===== src/rtl/exec_pkg.sv =====
// ---------------------------------------------------------------------------
// exec_pkg
// Shared encodings for the execute stage:
//   - ALU command codes
//   - barrel-shift type codes used by val2_gen
//   - forwarding-select encodings for the operand muxes
//   - NZCV status layout and a rotate helper
// ---------------------------------------------------------------------------
package exec_pkg;

    localparam int DATA_W = 32;

    typedef enum logic [3:0] {
        ALU_MOV = 4'b0001,
        ALU_MVN = 4'b1001,
        ALU_ADD = 4'b0010,
        ALU_ADC = 4'b0011,
        ALU_SUB = 4'b0100,
        ALU_SBC = 4'b0101,
        ALU_AND = 4'b0110,
        ALU_ORR = 4'b0111,
        ALU_EOR = 4'b1000
    } alu_cmd_e;

    typedef enum logic [1:0] {
        SH_LSL = 2'b00,
        SH_LSR = 2'b01,
        SH_ASR = 2'b10,
        SH_ROR = 2'b11
    } shift_type_e;

    typedef enum logic [1:0] {
        FWD_REG     = 2'b00,
        FWD_MEM     = 2'b01,
        FWD_WB      = 2'b10,
        FWD_REG_ALT = 2'b11
    } fwd_sel_e;

    // Bit 3 = N, bit 0 = V when viewed as a 4-bit vector.
    typedef struct packed {
        logic n;
        logic z;
        logic c;
        logic v;
    } nzcv_t;

    // Rotate right by 0..31; doubling the word avoids a (32 - amt) shift.
    function automatic logic [DATA_W-1:0] ror32(input logic [DATA_W-1:0] x,
                                                input logic [4:0]        amt);
        logic [2*DATA_W-1:0] dbl;
        dbl = {x, x} >> amt;
        return dbl[DATA_W-1:0];
    endfunction

endpackage


===== src/rtl/val2_gen.sv =====
// ---------------------------------------------------------------------------
// val2_gen
// Second ALU operand generator.
//   operand       : in  32  register operand (forwarded Rm)
//   shift_operand : in  12  immediate / shifter field from the instruction
//   imm           : in  1   shifter field holds a rotated 8-bit immediate
//   mem_access    : in  1   load/store: field is a plain 12-bit offset
//   val2          : out 32  resulting operand
// Priority: memory offset, then rotated immediate, then shifted register.
// ---------------------------------------------------------------------------
module val2_gen
    import exec_pkg::*;
(
    input  logic [DATA_W-1:0] operand,
    input  logic [11:0]       shift_operand,
    input  logic              imm,
    input  logic              mem_access,
    output logic [DATA_W-1:0] val2
);

    logic [4:0]        sh_amt;
    logic [1:0]        sh_type;
    logic [4:0]        rot_amt;
    logic [DATA_W-1:0] imm_val;
    logic [DATA_W-1:0] shifted;

    assign sh_amt  = shift_operand[11:7];
    assign sh_type = shift_operand[6:5];
    // Immediate rotation is always an even amount: twice the 4-bit field.
    assign rot_amt = {shift_operand[11:8], 1'b0};

    always_comb begin
        imm_val = ror32({24'd0, shift_operand[7:0]}, rot_amt);
    end

    // A zero shift amount naturally passes the operand through for every type.
    always_comb begin
        shifted = operand;
        case (sh_type)
            SH_LSL:  shifted = operand << sh_amt;
            SH_LSR:  shifted = operand >> sh_amt;
            SH_ASR:  shifted = $unsigned($signed(operand) >>> sh_amt);
            SH_ROR:  shifted = ror32(operand, sh_amt);
            default: shifted = operand;
        endcase
    end

    always_comb begin
        if (mem_access) begin
            val2 = {20'd0, shift_operand};
        end else if (imm) begin
            val2 = imm_val;
        end else begin
            val2 = shifted;
        end
    end

endmodule


===== src/rtl/exec_stage.sv =====
// ---------------------------------------------------------------------------
// exec_stage
// Execute stage of the 5-stage pipeline: operand forwarding, Val2 generation,
// ALU with NZCV status register, branch target computation and the EX/MEM
// pipeline register.
//
// Ports
//   clk, rst                 : clock, asynchronous active-low reset
//   pc_in .. s_in            : ID/EX control and PC
//   rn_val_in, rm_val_in     : register operands
//   imm_in, shift_operand_in : operand-2 selection / shifter field
//   imm24_in                 : signed branch word offset
//   dest_in, src1_in, src2_in: register numbers (sources used by hazard logic
//                              outside this block)
//   freeze                   : memory-stage stall, holds all state
//   mem_fwd_val, wb_fwd_val  : forwarded results
//   sel_src1, sel_src2       : forwarding selects (reg / MEM / WB / reg)
//   branch_taken, branch_addr, flush : combinational feedback to IF / ID
//   status                   : NZCV, bit 3 = N
//   alu_res_out .. mem_write_out     : EX/MEM register outputs
//
// Build option: define FORWARDING_EN to honour sel_src1/sel_src2. Without it
// the register operands are used directly and the forwarding ports are inert.
// ---------------------------------------------------------------------------
module exec_stage
    import exec_pkg::*;
(
    input  logic               clk,
    input  logic               rst,

    input  logic [31:0]        pc_in,
    input  logic [3:0]         alu_cmd_in,
    input  logic               mem_read_in,
    input  logic               mem_write_in,
    input  logic               wb_en_in,
    input  logic               branch_in,
    input  logic               s_in,

    input  logic [31:0]        rn_val_in,
    input  logic [31:0]        rm_val_in,
    input  logic               imm_in,
    input  logic [11:0]        shift_operand_in,
    input  logic signed [23:0] imm24_in,
    input  logic [3:0]         dest_in,
    input  logic [3:0]         src1_in,
    input  logic [3:0]         src2_in,

    input  logic               freeze,

    input  logic [31:0]        mem_fwd_val,
    input  logic [31:0]        wb_fwd_val,
    input  logic [1:0]         sel_src1,
    input  logic [1:0]         sel_src2,

    output logic               branch_taken,
    output logic [31:0]        branch_addr,
    output logic               flush,

    output logic [3:0]         status,

    output logic [31:0]        alu_res_out,
    output logic [31:0]        store_val_out,
    output logic [3:0]         dest_out,
    output logic               wb_en_out,
    output logic               mem_read_out,
    output logic               mem_write_out
);

    logic [31:0] op1;
    logic [31:0] op2;
    logic [31:0] val2;

    // ---------------- operand selection ----------------
`ifdef FORWARDING_EN
    always_comb begin
        case (sel_src1)
            FWD_MEM: op1 = mem_fwd_val;
            FWD_WB:  op1 = wb_fwd_val;
            default: op1 = rn_val_in;
        endcase
        case (sel_src2)
            FWD_MEM: op2 = mem_fwd_val;
            FWD_WB:  op2 = wb_fwd_val;
            default: op2 = rm_val_in;
        endcase
    end

    logic unused_src;
    assign unused_src = ^{src1_in, src2_in};
`else
    always_comb begin
        op1 = rn_val_in;
        op2 = rm_val_in;
    end

    logic unused_src;
    assign unused_src = ^{src1_in, src2_in, mem_fwd_val, wb_fwd_val,
                          sel_src1, sel_src2};
`endif

    val2_gen u_val2_gen (
        .operand       (op2),
        .shift_operand (shift_operand_in),
        .imm           (imm_in),
        .mem_access    (mem_read_in | mem_write_in),
        .val2          (val2)
    );

    // ---------------- state ----------------
    nzcv_t       status_q, status_d;
    logic [31:0] alu_res_q, alu_res_d;
    logic [31:0] store_val_q, store_val_d;
    logic [3:0]  dest_q, dest_d;
    logic        wb_en_q, wb_en_d;
    logic        mem_read_q, mem_read_d;
    logic        mem_write_q, mem_write_d;

    // ---------------- ALU ----------------
    logic [31:0] alu_res;
    logic [32:0] sum33;
    logic        cmd_valid;
    logic        c_new;
    logic        v_new;
    nzcv_t       flags_new;

    always_comb begin
        alu_res   = '0;
        sum33     = '0;
        cmd_valid = 1'b1;
        // Logical and move ops leave C and V as they were.
        c_new     = status_q.c;
        v_new     = status_q.v;
        case (alu_cmd_in)
            ALU_MOV: alu_res = val2;
            ALU_MVN: alu_res = ~val2;
            ALU_AND: alu_res = op1 & val2;
            ALU_ORR: alu_res = op1 | val2;
            ALU_EOR: alu_res = op1 ^ val2;
            ALU_ADD, ALU_ADC: begin
                sum33 = {1'b0, op1} + {1'b0, val2}
                      + {32'd0, (alu_cmd_in == ALU_ADC) & status_q.c};
                alu_res = sum33[31:0];
                c_new   = sum33[32];
                v_new   = (op1[31] == val2[31]) && (alu_res[31] != op1[31]);
            end
            ALU_SUB, ALU_SBC: begin
                // a - b - borrow == a + ~b + carry_in; SUB uses carry_in = 1.
                sum33 = {1'b0, op1} + {1'b0, ~val2}
                      + {32'd0, (alu_cmd_in == ALU_SUB) | status_q.c};
                alu_res = sum33[31:0];
                c_new   = sum33[32];
                v_new   = (op1[31] != val2[31]) && (alu_res[31] != op1[31]);
            end
            default: cmd_valid = 1'b0;
        endcase

        if (cmd_valid) begin
            flags_new = '{n: alu_res[31], z: (alu_res == 32'd0), c: c_new, v: v_new};
        end else begin
            flags_new = status_q;
        end
    end

    // ---------------- branch ----------------
    always_comb begin
        branch_taken = branch_in;
        flush        = branch_in;
        branch_addr  = pc_in + {{6{imm24_in[23]}}, imm24_in, 2'b00};
    end

    // ---------------- next-state ----------------
    always_comb begin
        status_d    = status_q;
        alu_res_d   = alu_res_q;
        store_val_d = store_val_q;
        dest_d      = dest_q;
        wb_en_d     = wb_en_q;
        mem_read_d  = mem_read_q;
        mem_write_d = mem_write_q;
        if (!freeze) begin
            if (s_in && !branch_in) begin
                status_d = flags_new;
            end
            alu_res_d   = alu_res;
            store_val_d = op2;
            dest_d      = dest_in;
            // A branch must not leave side effects in later stages.
            wb_en_d     = wb_en_in     & ~branch_in;
            mem_read_d  = mem_read_in  & ~branch_in;
            mem_write_d = mem_write_in & ~branch_in;
        end
    end

    always_ff @(posedge clk or negedge rst) begin
        if (!rst) begin
            status_q    <= '0;
            alu_res_q   <= '0;
            store_val_q <= '0;
            dest_q      <= '0;
            wb_en_q     <= 1'b0;
            mem_read_q  <= 1'b0;
            mem_write_q <= 1'b0;
        end else begin
            status_q    <= status_d;
            alu_res_q   <= alu_res_d;
            store_val_q <= store_val_d;
            dest_q      <= dest_d;
            wb_en_q     <= wb_en_d;
            mem_read_q  <= mem_read_d;
            mem_write_q <= mem_write_d;
        end
    end

    // ---------------- outputs ----------------
    assign status        = status_q;
    assign alu_res_out   = alu_res_q;
    assign store_val_out = store_val_q;
    assign dest_out      = dest_q;
    assign wb_en_out     = wb_en_q;
    assign mem_read_out  = mem_read_q;
    assign mem_write_out = mem_write_q;

endmodule


===== config.mk =====
export PLATFORM = asap7
export DESIGN_NAME = exec_stage
export DESIGN_NICKNAME = d
export VERILOG_FILES = /design/src/rtl/exec_pkg.sv /design/src/rtl/val2_gen.sv /design/src/rtl/exec_stage.sv
export SDC_FILE = /design/constraint.sdc
export NUM_CORES = 1
export LEC_CHECK = 0
export BUFFER_PORTS_ARGS = -buffer_cell BUFx2_ASAP7_75t_R
export CORE_MARGIN = 1
export CORE_UTILIZATION = 34
export CORNER = BC
export DETAILED_ROUTE_END_ITERATION = 8
export PLACE_DENSITY_LB_ADDON = 0.25
export SETUP_SLACK_MARGIN = 10.0
export SLEW_MARGIN = 20
export SYNTH_ARGS = -nofsm -noshare
export SYNTH_HDL_FRONTEND = slang
export SYNTH_SLANG_ARGS = --single-unit

===== constraint.sdc =====
# times in ps, capacitances in fF
create_clock -name clk -period 1290 [get_ports clk]
set_input_delay 193.5 -clock clk [delete_from_list [all_inputs] [get_ports clk]]
set_output_delay 193.5 -clock clk [all_outputs]
set_load 5 [all_outputs]

==> results of run 1 <==
cell type report:
class	count	area (um2)	area share (%)
clock inverters	2	0.175	0.0574
flip-flops and latches	75	28.4	9.33
tie cells	75	3.28	1.08
well taps	268	7.81	2.57
clock buffers	13	2.45	0.804
inverters	216	9.52	3.13
repair buffers	268	19.8	6.51
multi-input cells	2058	233	76.5
final timing paths:
| check | start | endpoint | slack (ps) | depth (start not counted) |
|---|---|---|---|---|
| max in group asynchronous | rst | store_val_out[30] | 1031 | 2 |
| min in group asynchronous | rst | alu_res_out[29] | 150 | 1 |
| max reg2reg | status[1] | status[2] | 760 | 21 |
| min reg2reg | alu_res_out[3] | alu_res_out[3] | 39 | 1 |
| max | imm24_in[0] | branch_addr[28] | 274 | 33 |
| min | alu_res_out[3] | alu_res_out[3] | 39 | 1 |
metal layers:
| metal | global-route usage, % | wire (um) | up-vias |
|---|---|---|---|
| M1 | - | - | 9628 |
| M2 | 27.0 | 3550 | 14862 |
| M3 | 23.0 | 4610 | 2510 |
| M4 | 4.68 | 1370 | 408 |
| M5 | 4.33 | 572 | 23 |
| M6 | 0.0965 | 13 | 6 |
| M7 | 0.213 | 19 | - |
sequential cells by signal (all words and copies together) (netlist names):
name / cells
dest_out: 4
wb_en_out: 1
store_val_out: 32
mem_read_out: 1
status: 4
mem_write_out: 1
alu_res_out: 32
metrics by stage:
step / area (um2) / power, W / cells
6_report: 305 / 0.000611 / 2975
5_1_grt: 305 / 0.000629 / 2975
4_1_cts: 305 / 0.000609 / 2975
3_5_place_dp: 302 / 0.000519 / 2960
3_3_place_gp: 302 / 0.000517 / 2960
2_1_floorplan: 291 / 0.000446 / 2629
power groups by stage:
stage               Combinational (W)  Sequential, W   Clock, W
global route                 0.000447      0.0000886  0.0000937
global placement             0.000427      0.0000897          0
floorplan                    0.000357      0.0000889          0
detailed placement           0.000429      0.0000898          0
CTS                          0.000430      0.0000881  0.0000909
finish                       0.000435      0.0000879  0.0000887
layout by cell type, fill, tap and decap left out, types with 15 or more instances in the layout:
master	Yosys	layout
OAI21x1	52	52
AO32x1	34	34
AOI21x1	45	45
AO31x2	16	16
AO221x1	52	52
OA33x2	16	16
AO211x2	19	19
NOR2x1	70	70
AOI22x1	29	29
BUFx2	166	252
BUFx3	23	15
OA21x2	200	200
MAJx2	94	94
NAND2x1	165	165
AOI221x1	19	19
OR2x2	78	78
AO21x1	213	213
XNOR2x2	90	90
OR3x1	116	116
AO22x1	64	64
AND2x2	191	191
NOR3x1	17	17
AND3x1	92	92
OA211x2	163	163
INVx1	212	211
XOR2x2	32	32
DFFASRHQNx1	75	75
TIEHIx1	1	75
AOI211x1	16	16
OR4x1	36	36
AND4x1	27	27
OA31x2	27	27
worst max-delay path: cells and delay by family:
kind | cells | cell delay [ps]
fa+ha+maj | 19 | 392
xor+xnor | 1 | 20
simple gates | 2 | 41
buf+inv | 7 | 99
compound gates | 4 | 73
cell families after synthesis:
group           count (synthesis)  synth area share, %
other cells                     1               0.0152
compound gates                997                 42.4
buf+inv                       421                 9.06
fa+ha+maj                     103                 4.93
flops                          75                 9.88
simple gates                  835                 26.9
xor+xnor                      123                 6.86
==> run_results.csv, run 1 <==
group,metric,value,unit
clock_tree,htreeDepth,3,
synthesis,seq_area_frac_synth,9.88,%
timing,finalHoldViolCount,0,
timing,fin_tns_setup,0,ps
clock_tree,clock-root-buffer,"BUFx8",
power_and_ir_drop,vdd_drop_max,0.763,mV
synthesis,synth_seq_cells,75,
synthesis,synthTopCellsByArea,"DFFASRHQNx1 (9.9%), OA21x2 (7.1%), OA211x2 (6.6%)",
critical_path,cpMostUsedCell,"MAJx2",
floorplan,start_util,34.3,%
synthesis,post-synth-top-area-cell,"DFFASRHQNx1",
floorplan,die-area,966,um2
final_layout,diodes,0,
synthesis,yosysUniqueCellTypes,54,
synthesis,syn_inst,2555,
detailed_routing,wl,10.1,mm
synthesis,ys_warn_count,1,
timing,setup_slack,274,ps
final_layout,fill_cells,4275,
critical_path,worstSetupPathType,"input pin to output pin",
final_layout,layout.nets,2937,
critical_path,slowest_stage,"OR3x1",
critical_path,worstPathArrival,823,ps
critical_path,start_kind,"input pin",
power_and_ir_drop,pwr-share-clk,14.5,%
grt,overflow,0,
power_and_ir_drop,leakagePower,193,nW
power_and_ir_drop,internal_power,0.000327,W
timing,rsz0062_at_grt,"false",
floorplan,coreArea,839,um2
detailed_routing,drc,0,
final_layout,fin_util,36.3,%
timing,relSlewSlack,30.9,%
floorplan,die_w,31.1,um
placement,portBuffers,253,
synthesis,netlist.area_leader.share,9.88,%
timing,setup_violations,0,
floorplan,rows,107,
placement,dp_hpwl,8.05,mm
synthesis,netlist_area,288,um2
synthesis,ys_top_cells_by_count,"AO21x1 (213), INVx1 (212), OA21x2 (200)",
clock_tree,cts_setup_buffers,0,
timing,drv_slew,0,
timing,min_period_over_period,78.8,%
detailed_routing,first_pass_iters,6,
detailed_routing,ant_nets,0,
placement,pre_cts_ws,273,ps
floorplan,ios,334,
power_and_ir_drop,pwr-share-comb,71.1,%
clock_tree,tritoncts,"built",
grt,track_usage,12.1,%
power_and_ir_drop,switching_share,46.5,%
hold_path,hold_path_class,"flop to flop",
clock_tree,clk_latency,48,ps
floorplan,die_h,31.1,um
grt,grt_pass1_vias,23510,
clock_tree,cts_buffer_depth,2,
detailed_routing,vias,27437,
critical_path,worstPathMaxFanout,4,
critical_path,endpoint_kind,"output pin",
clock_tree,cts.clk_slew.worst_paths,14,ps
detailed_routing,wire_per_inst,3.41,um
synthesis,ys.flop_type,"DFFASRHQNx1",
timing,period_minus_slack,1016,ps
detailed_routing,via_per_inst,9.22,
clock_tree,ctsHoldBuffers,0,
final_layout,drive_above_1_share,46.3,%
clock_tree,cts_buffers,9,
power_and_ir_drop,seqPwrFrac,14.4,%
placement,gp_congestion,0.665,
critical_path,slowest_delay,25,ps
timing,hold_ws,39.0,ps
critical_path,required,1097,ps
grt,grt_first_pass_wirelength,14.3,mm
power_and_ir_drop,powerDensity,2010,nW/um2
timing,fmax,0.984,GHz
final_layout,area_growth,5.90,%
timing,finClkSkew,4.32,ps
synthesis,synth.avg_cell_area,0.113,um2
timing,tightestPinTransition,221,ps
power_and_ir_drop,netSwitchingPower,0.000284,W
grt,grt_start_max_net_pins,110,
synthesis,async_reset_ff_share,100,%
detailed_routing,dr.first_iter.drc_count,1021,
run_status,outcome,"completed",
run,drv_cap,0,
synthesis,yosysMostFrequentCell,"AO21x1",
clock_tree,cts_resized,0,
clock_tree,cts_sinks,75,
Power figures use the tool's default switching activity.
==> run 2, diff against run 1 <==
- clock period: 1290 -> 830 ps (I/O delays scaled with it)
==> run 2 against run 1 <==
Net effect: combinational power up 57%; cell count increased by 1.4%; critical path type unchanged; sequential cell count is the same; critical path depth is the same; first-iteration DRC count shrank 29%; register-to-register slack worse by 460 ps.
==> run_results.csv, run 2 (same netlist as run 1, synthesis figures left out) <==
group,metric,value,unit
run_status,outcome,"completed",
final_layout,fill_cells,4208,
placement,dp_hpwl,8.24,mm
grt,overflow,0,
timing,finalHoldViolCount,0,
critical_path,required,706,ps
floorplan,die-area,966,um2
clock_tree,tritoncts,"built",
critical_path,worstPathMaxFanout,2,
clock_tree,cts_buffers,9,
timing,hold_ws,39.0,ps
final_layout,most-common-layout-cells,"BUFx2 (246), AO21x1 (213), INVx1 (211), OA21x2 (200), AND2x2 (190)",
timing,rsz0062_at_grt,"true",
clock_tree,clk_latency,49,ps
detailed_routing,wl_m4,1.52,mm
clock_tree,ctsHoldBuffers,0,
final_layout,layout_commonest_cell,"BUFx2",
timing,fmax,1.21,GHz
timing,tightestPinTransition,166,ps
clock_tree,htreeDepth,3,
detailed_routing,first_pass_iters,5,
timing,period_minus_slack,829,ps
timing,relSlewSlack,48.2,%
critical_path,critPathLaunch,"pc_in[2]",
detailed_routing,ant_nets,0,
critical_path,critPathBufInv,7,
grt,track_usage,12.3,%
placement,gp_congestion,0.660,
critical_path,worstPathArrival,704,ps
timing,setup_slack,1.11,ps
timing,finClkSkew,3.49,ps
placement,portBuffers,253,
power_and_ir_drop,vdd_drop_max,0.957,mV
timing,drv_slew,0,
run,drv_cap,0,
timing,min_period_over_period,99.9,%
detailed_routing,wire_per_inst,3.42,um
timing,setup_violations,0,
grt,grt_first_pass_wirelength,14.6,mm
critical_path,cpMostUsedCell,"MAJx2",
final_layout,area_growth,7.36,%
power_and_ir_drop,leakagePower,197,nW
critical_path,crit_family,"adder cells",
final_layout,layout.nets,2978,
detailed_routing,dr.first_iter.drc_count,727,
grt,grt_start_max_net_pins,57,
detailed_routing,vias,27804,
detailed_routing,m2Wirelength,3.50,mm
critical_path,worstSetupPathType,"input pin to output pin",
final_layout,diodes,0,
clock_tree,cts.clk_slew.worst_paths,15,ps
critical_path,endpoint_kind,"output pin",
floorplan,ios,334,
detailed_routing,drc,0,
floorplan,start_util,34.3,%
floorplan,coreArea,839,um2
clock_tree,cts_buffer_depth,2,
hold_path,hp-start,"alu_res_out[3]",
critical_path,start_kind,"input pin",
critical_path,slowest_stage,"OR3x1",
final_layout,drive_above_1_share,47.1,%
detailed_routing,wl_m3,4.76,mm
floorplan,rows,107,
grt,grt_pass1_vias,23900,
detailed_routing,wl,10.3,mm
floorplan,die_h,31.1,um
hold_path,hold_path_class,"flop to flop",
detailed_routing,via_per_inst,9.22,
clock_tree,cts_sinks,75,
critical_path,slowest_delay,23,ps
power_and_ir_drop,powerDensity,3050,nW/um2
clock_tree,clock-root-buffer,"BUFx8",
critical_path,reg2reg_from,"status[1]",
placement,pre_cts_ws,-20.3,ps
floorplan,die_w,31.1,um
==> run 2: changes by cell type in the layout (fill, tap and decap cells not counted), sizes merged <==
cell	previous run	this run
BUF	281	320
INV	218	220
==> run 2: cell type report <==
class | count | area [um2] | share of cell area (%)
repair buffers | 309 | 24.4 | 7.90
tie cells | 75 | 3.28 | 1.06
clock buffers | 11 | 1.88 | 0.609
flip-flops and latches | 75 | 28.4 | 9.21
well taps | 268 | 7.81 | 2.53
multi-input cells | 2058 | 233 | 75.5
inverters | 216 | 9.52 | 3.08
clock inverters | 4 | 0.306 | 0.0992
==> run 2: report_power, final <==
group / switching [W] / leakage [nW] / internal, W
Combinational: 0.000379 / 186 / 0.000305
Clock: 0.0000593 / 1.85 / 0.0000610
Sequential: 0.00000718 / 8.73 / 0.000130
Total: 0.000446 / 197 / 0.000496
==> run 2: repair_timing <==
item / CTS / global route
endpoints found under the setup margin: 6 / 5
pin swaps: 36 / 20
endpoints found under the hold margin: 0 / 0
setup buffers: 2 / 1
resized for setup: 20 / 3
cloned: 0 / 0
==> run 2: per-layer routing <==
metal	track usage, %	share of wire (%)
M7	0	0
M4	5.04	15
M2	27.3	34
M3	23.8	46
M6	0.0643	0.097
M5	3.95	5.2
==> run 2: worst paths after layout <==
| kind | end | depth (start not counted) | slack, ps |
|---|---|---|---|
| worst max-delay path | branch_addr[28] | 33 | 1 |
| worst min-delay path | alu_res_out[3] | 1 | 39 |
| worst max register to register | status[2] | 21 | 301 |
| worst min register to register | alu_res_out[3] | 1 | 39 |
| max in group asynchronous | store_val_out[30] | 2 | 646 |
| min in group asynchronous | alu_res_out[30] | 1 | 83 |
==> run 2: stage by stage <==
step	area, um2	setup TNS [ps]	power (W)	utilization [%]	std cells
2_1_floorplan	291	0	0.000693	-	2629
5_1_grt	309	-38.2	0.000969	36.8	3016
4_1_cts	309	-4.19	0.000937	36.8	3015
6_report	309	0	0.000942	36.8	3016
3_5_place_dp	306	-79.1	0.000813	36.4	2998
3_3_place_gp	306	-57.4	0.000809	36.4	2998
==> run 3, diff against run 2 <==
- SYNTH_HIERARCHICAL: unset -> 1
- SYNTH_MINIMUM_KEEP_SIZE: unset -> 0
==> run 3 against run 2 <==
Net effect: clock-buffer cell count shrank 2; fmax grew 6.7%; non-clock buffer count shrank 24; critical path depth shrank 8; clock power is essentially flat; largest power group unchanged.
==> run_results.csv, run 3 <==
group,metric,value,unit
run_status,outcome,"completed",
critical_path,worstPathArrival,807,ps
power_and_ir_drop,pwr-share-comb,70.3,%
grt,track_usage,11.1,%
power_and_ir_drop,switching_share,46.4,%
grt,busiest_layer,"M2",
grt,grt_use_m2,25.9,%
detailed_routing,dr.first_iter.drc_count,757,
power_and_ir_drop,powerDensity,3140,nW/um2
final_layout,area_growth,7.43,%
clock_tree,htreeDepth,3,
synthesis,netlist_area,257,um2
synthesis,synthTopCellsByArea,"DFFASRHQNx1 (11%), AO21x1 (8.8%), OA21x2 (6.6%)",
synthesis,synth_seq_cells,75,
power_and_ir_drop,pwr-share-clk,13.8,%
synthesis,synth.avg_cell_area,0.110,um2
timing,drv_slew,0,
synthesis,synth-xor-area-share,9.06,%
detailed_routing,ant_nets,0,
critical_path,start_kind,"input pin",
floorplan,ios,334,
timing,period_minus_slack,777,ps
synthesis,synthSimpleGateAreaFrac,25.2,%
critical_path,reg2reg_from,"status[1]",
clock_tree,cts_buffers,9,
timing,finalHoldViolCount,0,
critical_path,worstSetupPathType,"input pin to flop",
critical_path,required,860,ps
hold_path,hold_path_class,"flop to flop",
grt,grt_pass1_vias,20950,
critical_path,r2r_slack,355,ps
floorplan,rows,101,
timing,fmax,1.29,GHz
detailed_routing,wire_per_inst,3.01,um
timing,relSlewSlack,25.7,%
placement,place_inst,2755,
synthesis,yosysMostFrequentCell,"AO21x1",
clock_tree,cts_buffer_depth,2,
power_and_ir_drop,power,0.000868,W
hold_path,hp-start,"status[2]",
hold_path,worstHoldPathCells,1,
power_and_ir_drop,vdd_drop_max,1.49,mV
timing,finClkSkew,1.79,ps
grt,m4_usage,3.07,%
clock_tree,cts_setup_buffers,0,
critical_path,r2r_cells,17,
synthesis,syn_inst,2338,
synthesis,async_reset_ff_share,100,%
grt,overflow,0,
synthesis,synth-compound-area-share,40.4,%
final_layout,diodes,0,
synthesis,post-synth-top-area-cell,"DFFASRHQNx1",
critical_path,reg2reg_to,"status[2]",
floorplan,die-area,871,um2
final_layout,layout_commonest_cell,"AO21x1",
floorplan,start_util,34.4,%
final_layout,drive_above_1_share,45.5,%
grt,use_m3,21.8,%
power_and_ir_drop,seqPwrFrac,15.9,%
placement,portBuffers,253,
synthesis,seq_area_frac_synth,11.0,%
timing,tightestPinTransition,238,ps
synthesis,synth_comb_area_leader,"compound AO/OA/AOI/OAI gates",
detailed_routing,via_per_inst,8.62,
clock_tree,ctsHoldBuffers,0,
power_and_ir_drop,leakagePower,178,nW
timing,fin_tns_setup,0,ps
critical_path,critPathLaunch,"shift_operand_in[8]",
detailed_routing,wl,8.35,mm
timing,rsz0062_at_grt,"false",
floorplan,die_w,29.5,um
synthesis,ys_top_cells_by_count,"AO21x1 (260), INVx1 (208), OA21x2 (166)",
placement,gp_congestion,0.656,
detailed_routing,vias,23874,
clock_tree,clock-root-buffer,"BUFx8",
placement,dp_hpwl,6.55,mm
final_layout,fill_cells,3869,
detailed_routing,first_pass_iters,4,
final_layout,multi_input_area,204,um2
synthesis,yosysUniqueCellTypes,57,
floorplan,coreArea,748,um2
synthesis,netlist.area_leader.share,11.0,%
power_and_ir_drop,netSwitchingPower,0.000402,W
clock_tree,cts_sinks,75,
critical_path,endpoint_kind,"flop",
timing,setup_violations,0,
final_layout,fin_util,37.0,%
grt,grt_first_pass_wirelength,12.1,mm
hold_path,whs_endpoint,"status[2]",
floorplan,die_h,29.5,um
synthesis,ys_warn_count,33,
final_layout,most-common-layout-cells,"AO21x1 (260), BUFx2 (252), INVx1 (207), OA21x2 (166), AND2x2 (164)",
clock_tree,clk_latency,45,ps
clock_tree,cts_resized,0,
power_and_ir_drop,internal_power,0.000465,W
clock_tree,tritoncts,"built",
final_layout,layout.nets,2742,
synthesis,ys.flop_type,"DFFASRHQNx1",
clock_tree,cts.clk_slew.worst_paths,14,ps
final_layout,regArea,28.4,um2
timing,min_period_over_period,93.6,%
grt,grt_start_max_net_pins,66,
critical_path,worstPathMaxFanout,28,
run,drv_cap,0,
final_layout,finalNonFillerCells,2771,
detailed_routing,drc,0,
synthesis,synth-adder-area-share,4.65,%
run 3: cell count changes after synthesis, sizes merged, moves of 24 or more:
cell,delta
AO21,+47
XOR2,+43
OA21,-34
NAND2,-24
AO22,-31
AND2,-27
run 3: final cells by class:
class / instances / area share [%]
clock inverters: 7 / 0.216
well taps: 253 / 2.67
clock buffers: 9 / 0.570
repair buffers: 285 / 7.86
tie cells: 75 / 1.19
inverters: 211 / 3.38
flip-flops and latches: 75 / 10.3
multi-input cells: 1856 / 73.8
run 3: kinds of logic after synthesis:
logic type	Yosys count
AOI/OAI and AO/OA	903
and+or+nand+nor	719
buffers and inverters	406
DFF	75
adders and majority gates	89
xor gates and xnor gates	145
other	1
run 3: routing by layer:
layer,vias up,part of all wire (%),routed length (um)
M7,-,0.060,5
M6,2,0.012,1
M5,12,4.4,370
M4,251,11,893
M3,1676,47,3950
M2,13202,37,3130
M1,8731,-,-
run 3: how the worst max path moves through the flow:
stage                     end
floorplan           status[2]
global placement    status[2]
detailed placement  status[2]
CTS                 status[2]
global route        status[2]
finish              status[2]
run 3: per-stage QoR:
step	instance area [um2]	hold WS, ps	worst slack [ps]
finish	276	41.6	53.3
global placement	274	42.7	16.8
global route	276	45.0	40.9
CTS	276	42.9	63.7
detailed placement	274	42.7	15.5
floorplan	261	37.3	113
run 3: worst max-delay path: stages:
cell and delay [ps]:
BUFx2 35, INVx2 42, OA211x2 53, OR2x2 20, AO22x1 23, OA33x2 30
OA211x2 27, AOI21x1 27, XOR2x1 26, AND5x1 34, OR2x2 20, FAx1 18
INVx1 14, MAJx2 19, MAJx2 20, AO21x1 22, AO21x1 23, AND2x2 19
AO221x1 33, XNOR2x2 28, AO221x1 22, OR4x2 32, OR5x1 36, OR5x1 36
OAI22x1 12
run 3: power by group through the flow:
stage          Clock, W  Sequential, W  Combinational [W]
2_1_floorplan         0       0.000140           0.000503
3_3_place_gp          0       0.000141           0.000603
3_5_place_dp          0       0.000141           0.000605
4_1_cts        0.000122       0.000139           0.000607
5_1_grt        0.000126       0.000139           0.000630
6_report       0.000119       0.000138           0.000610
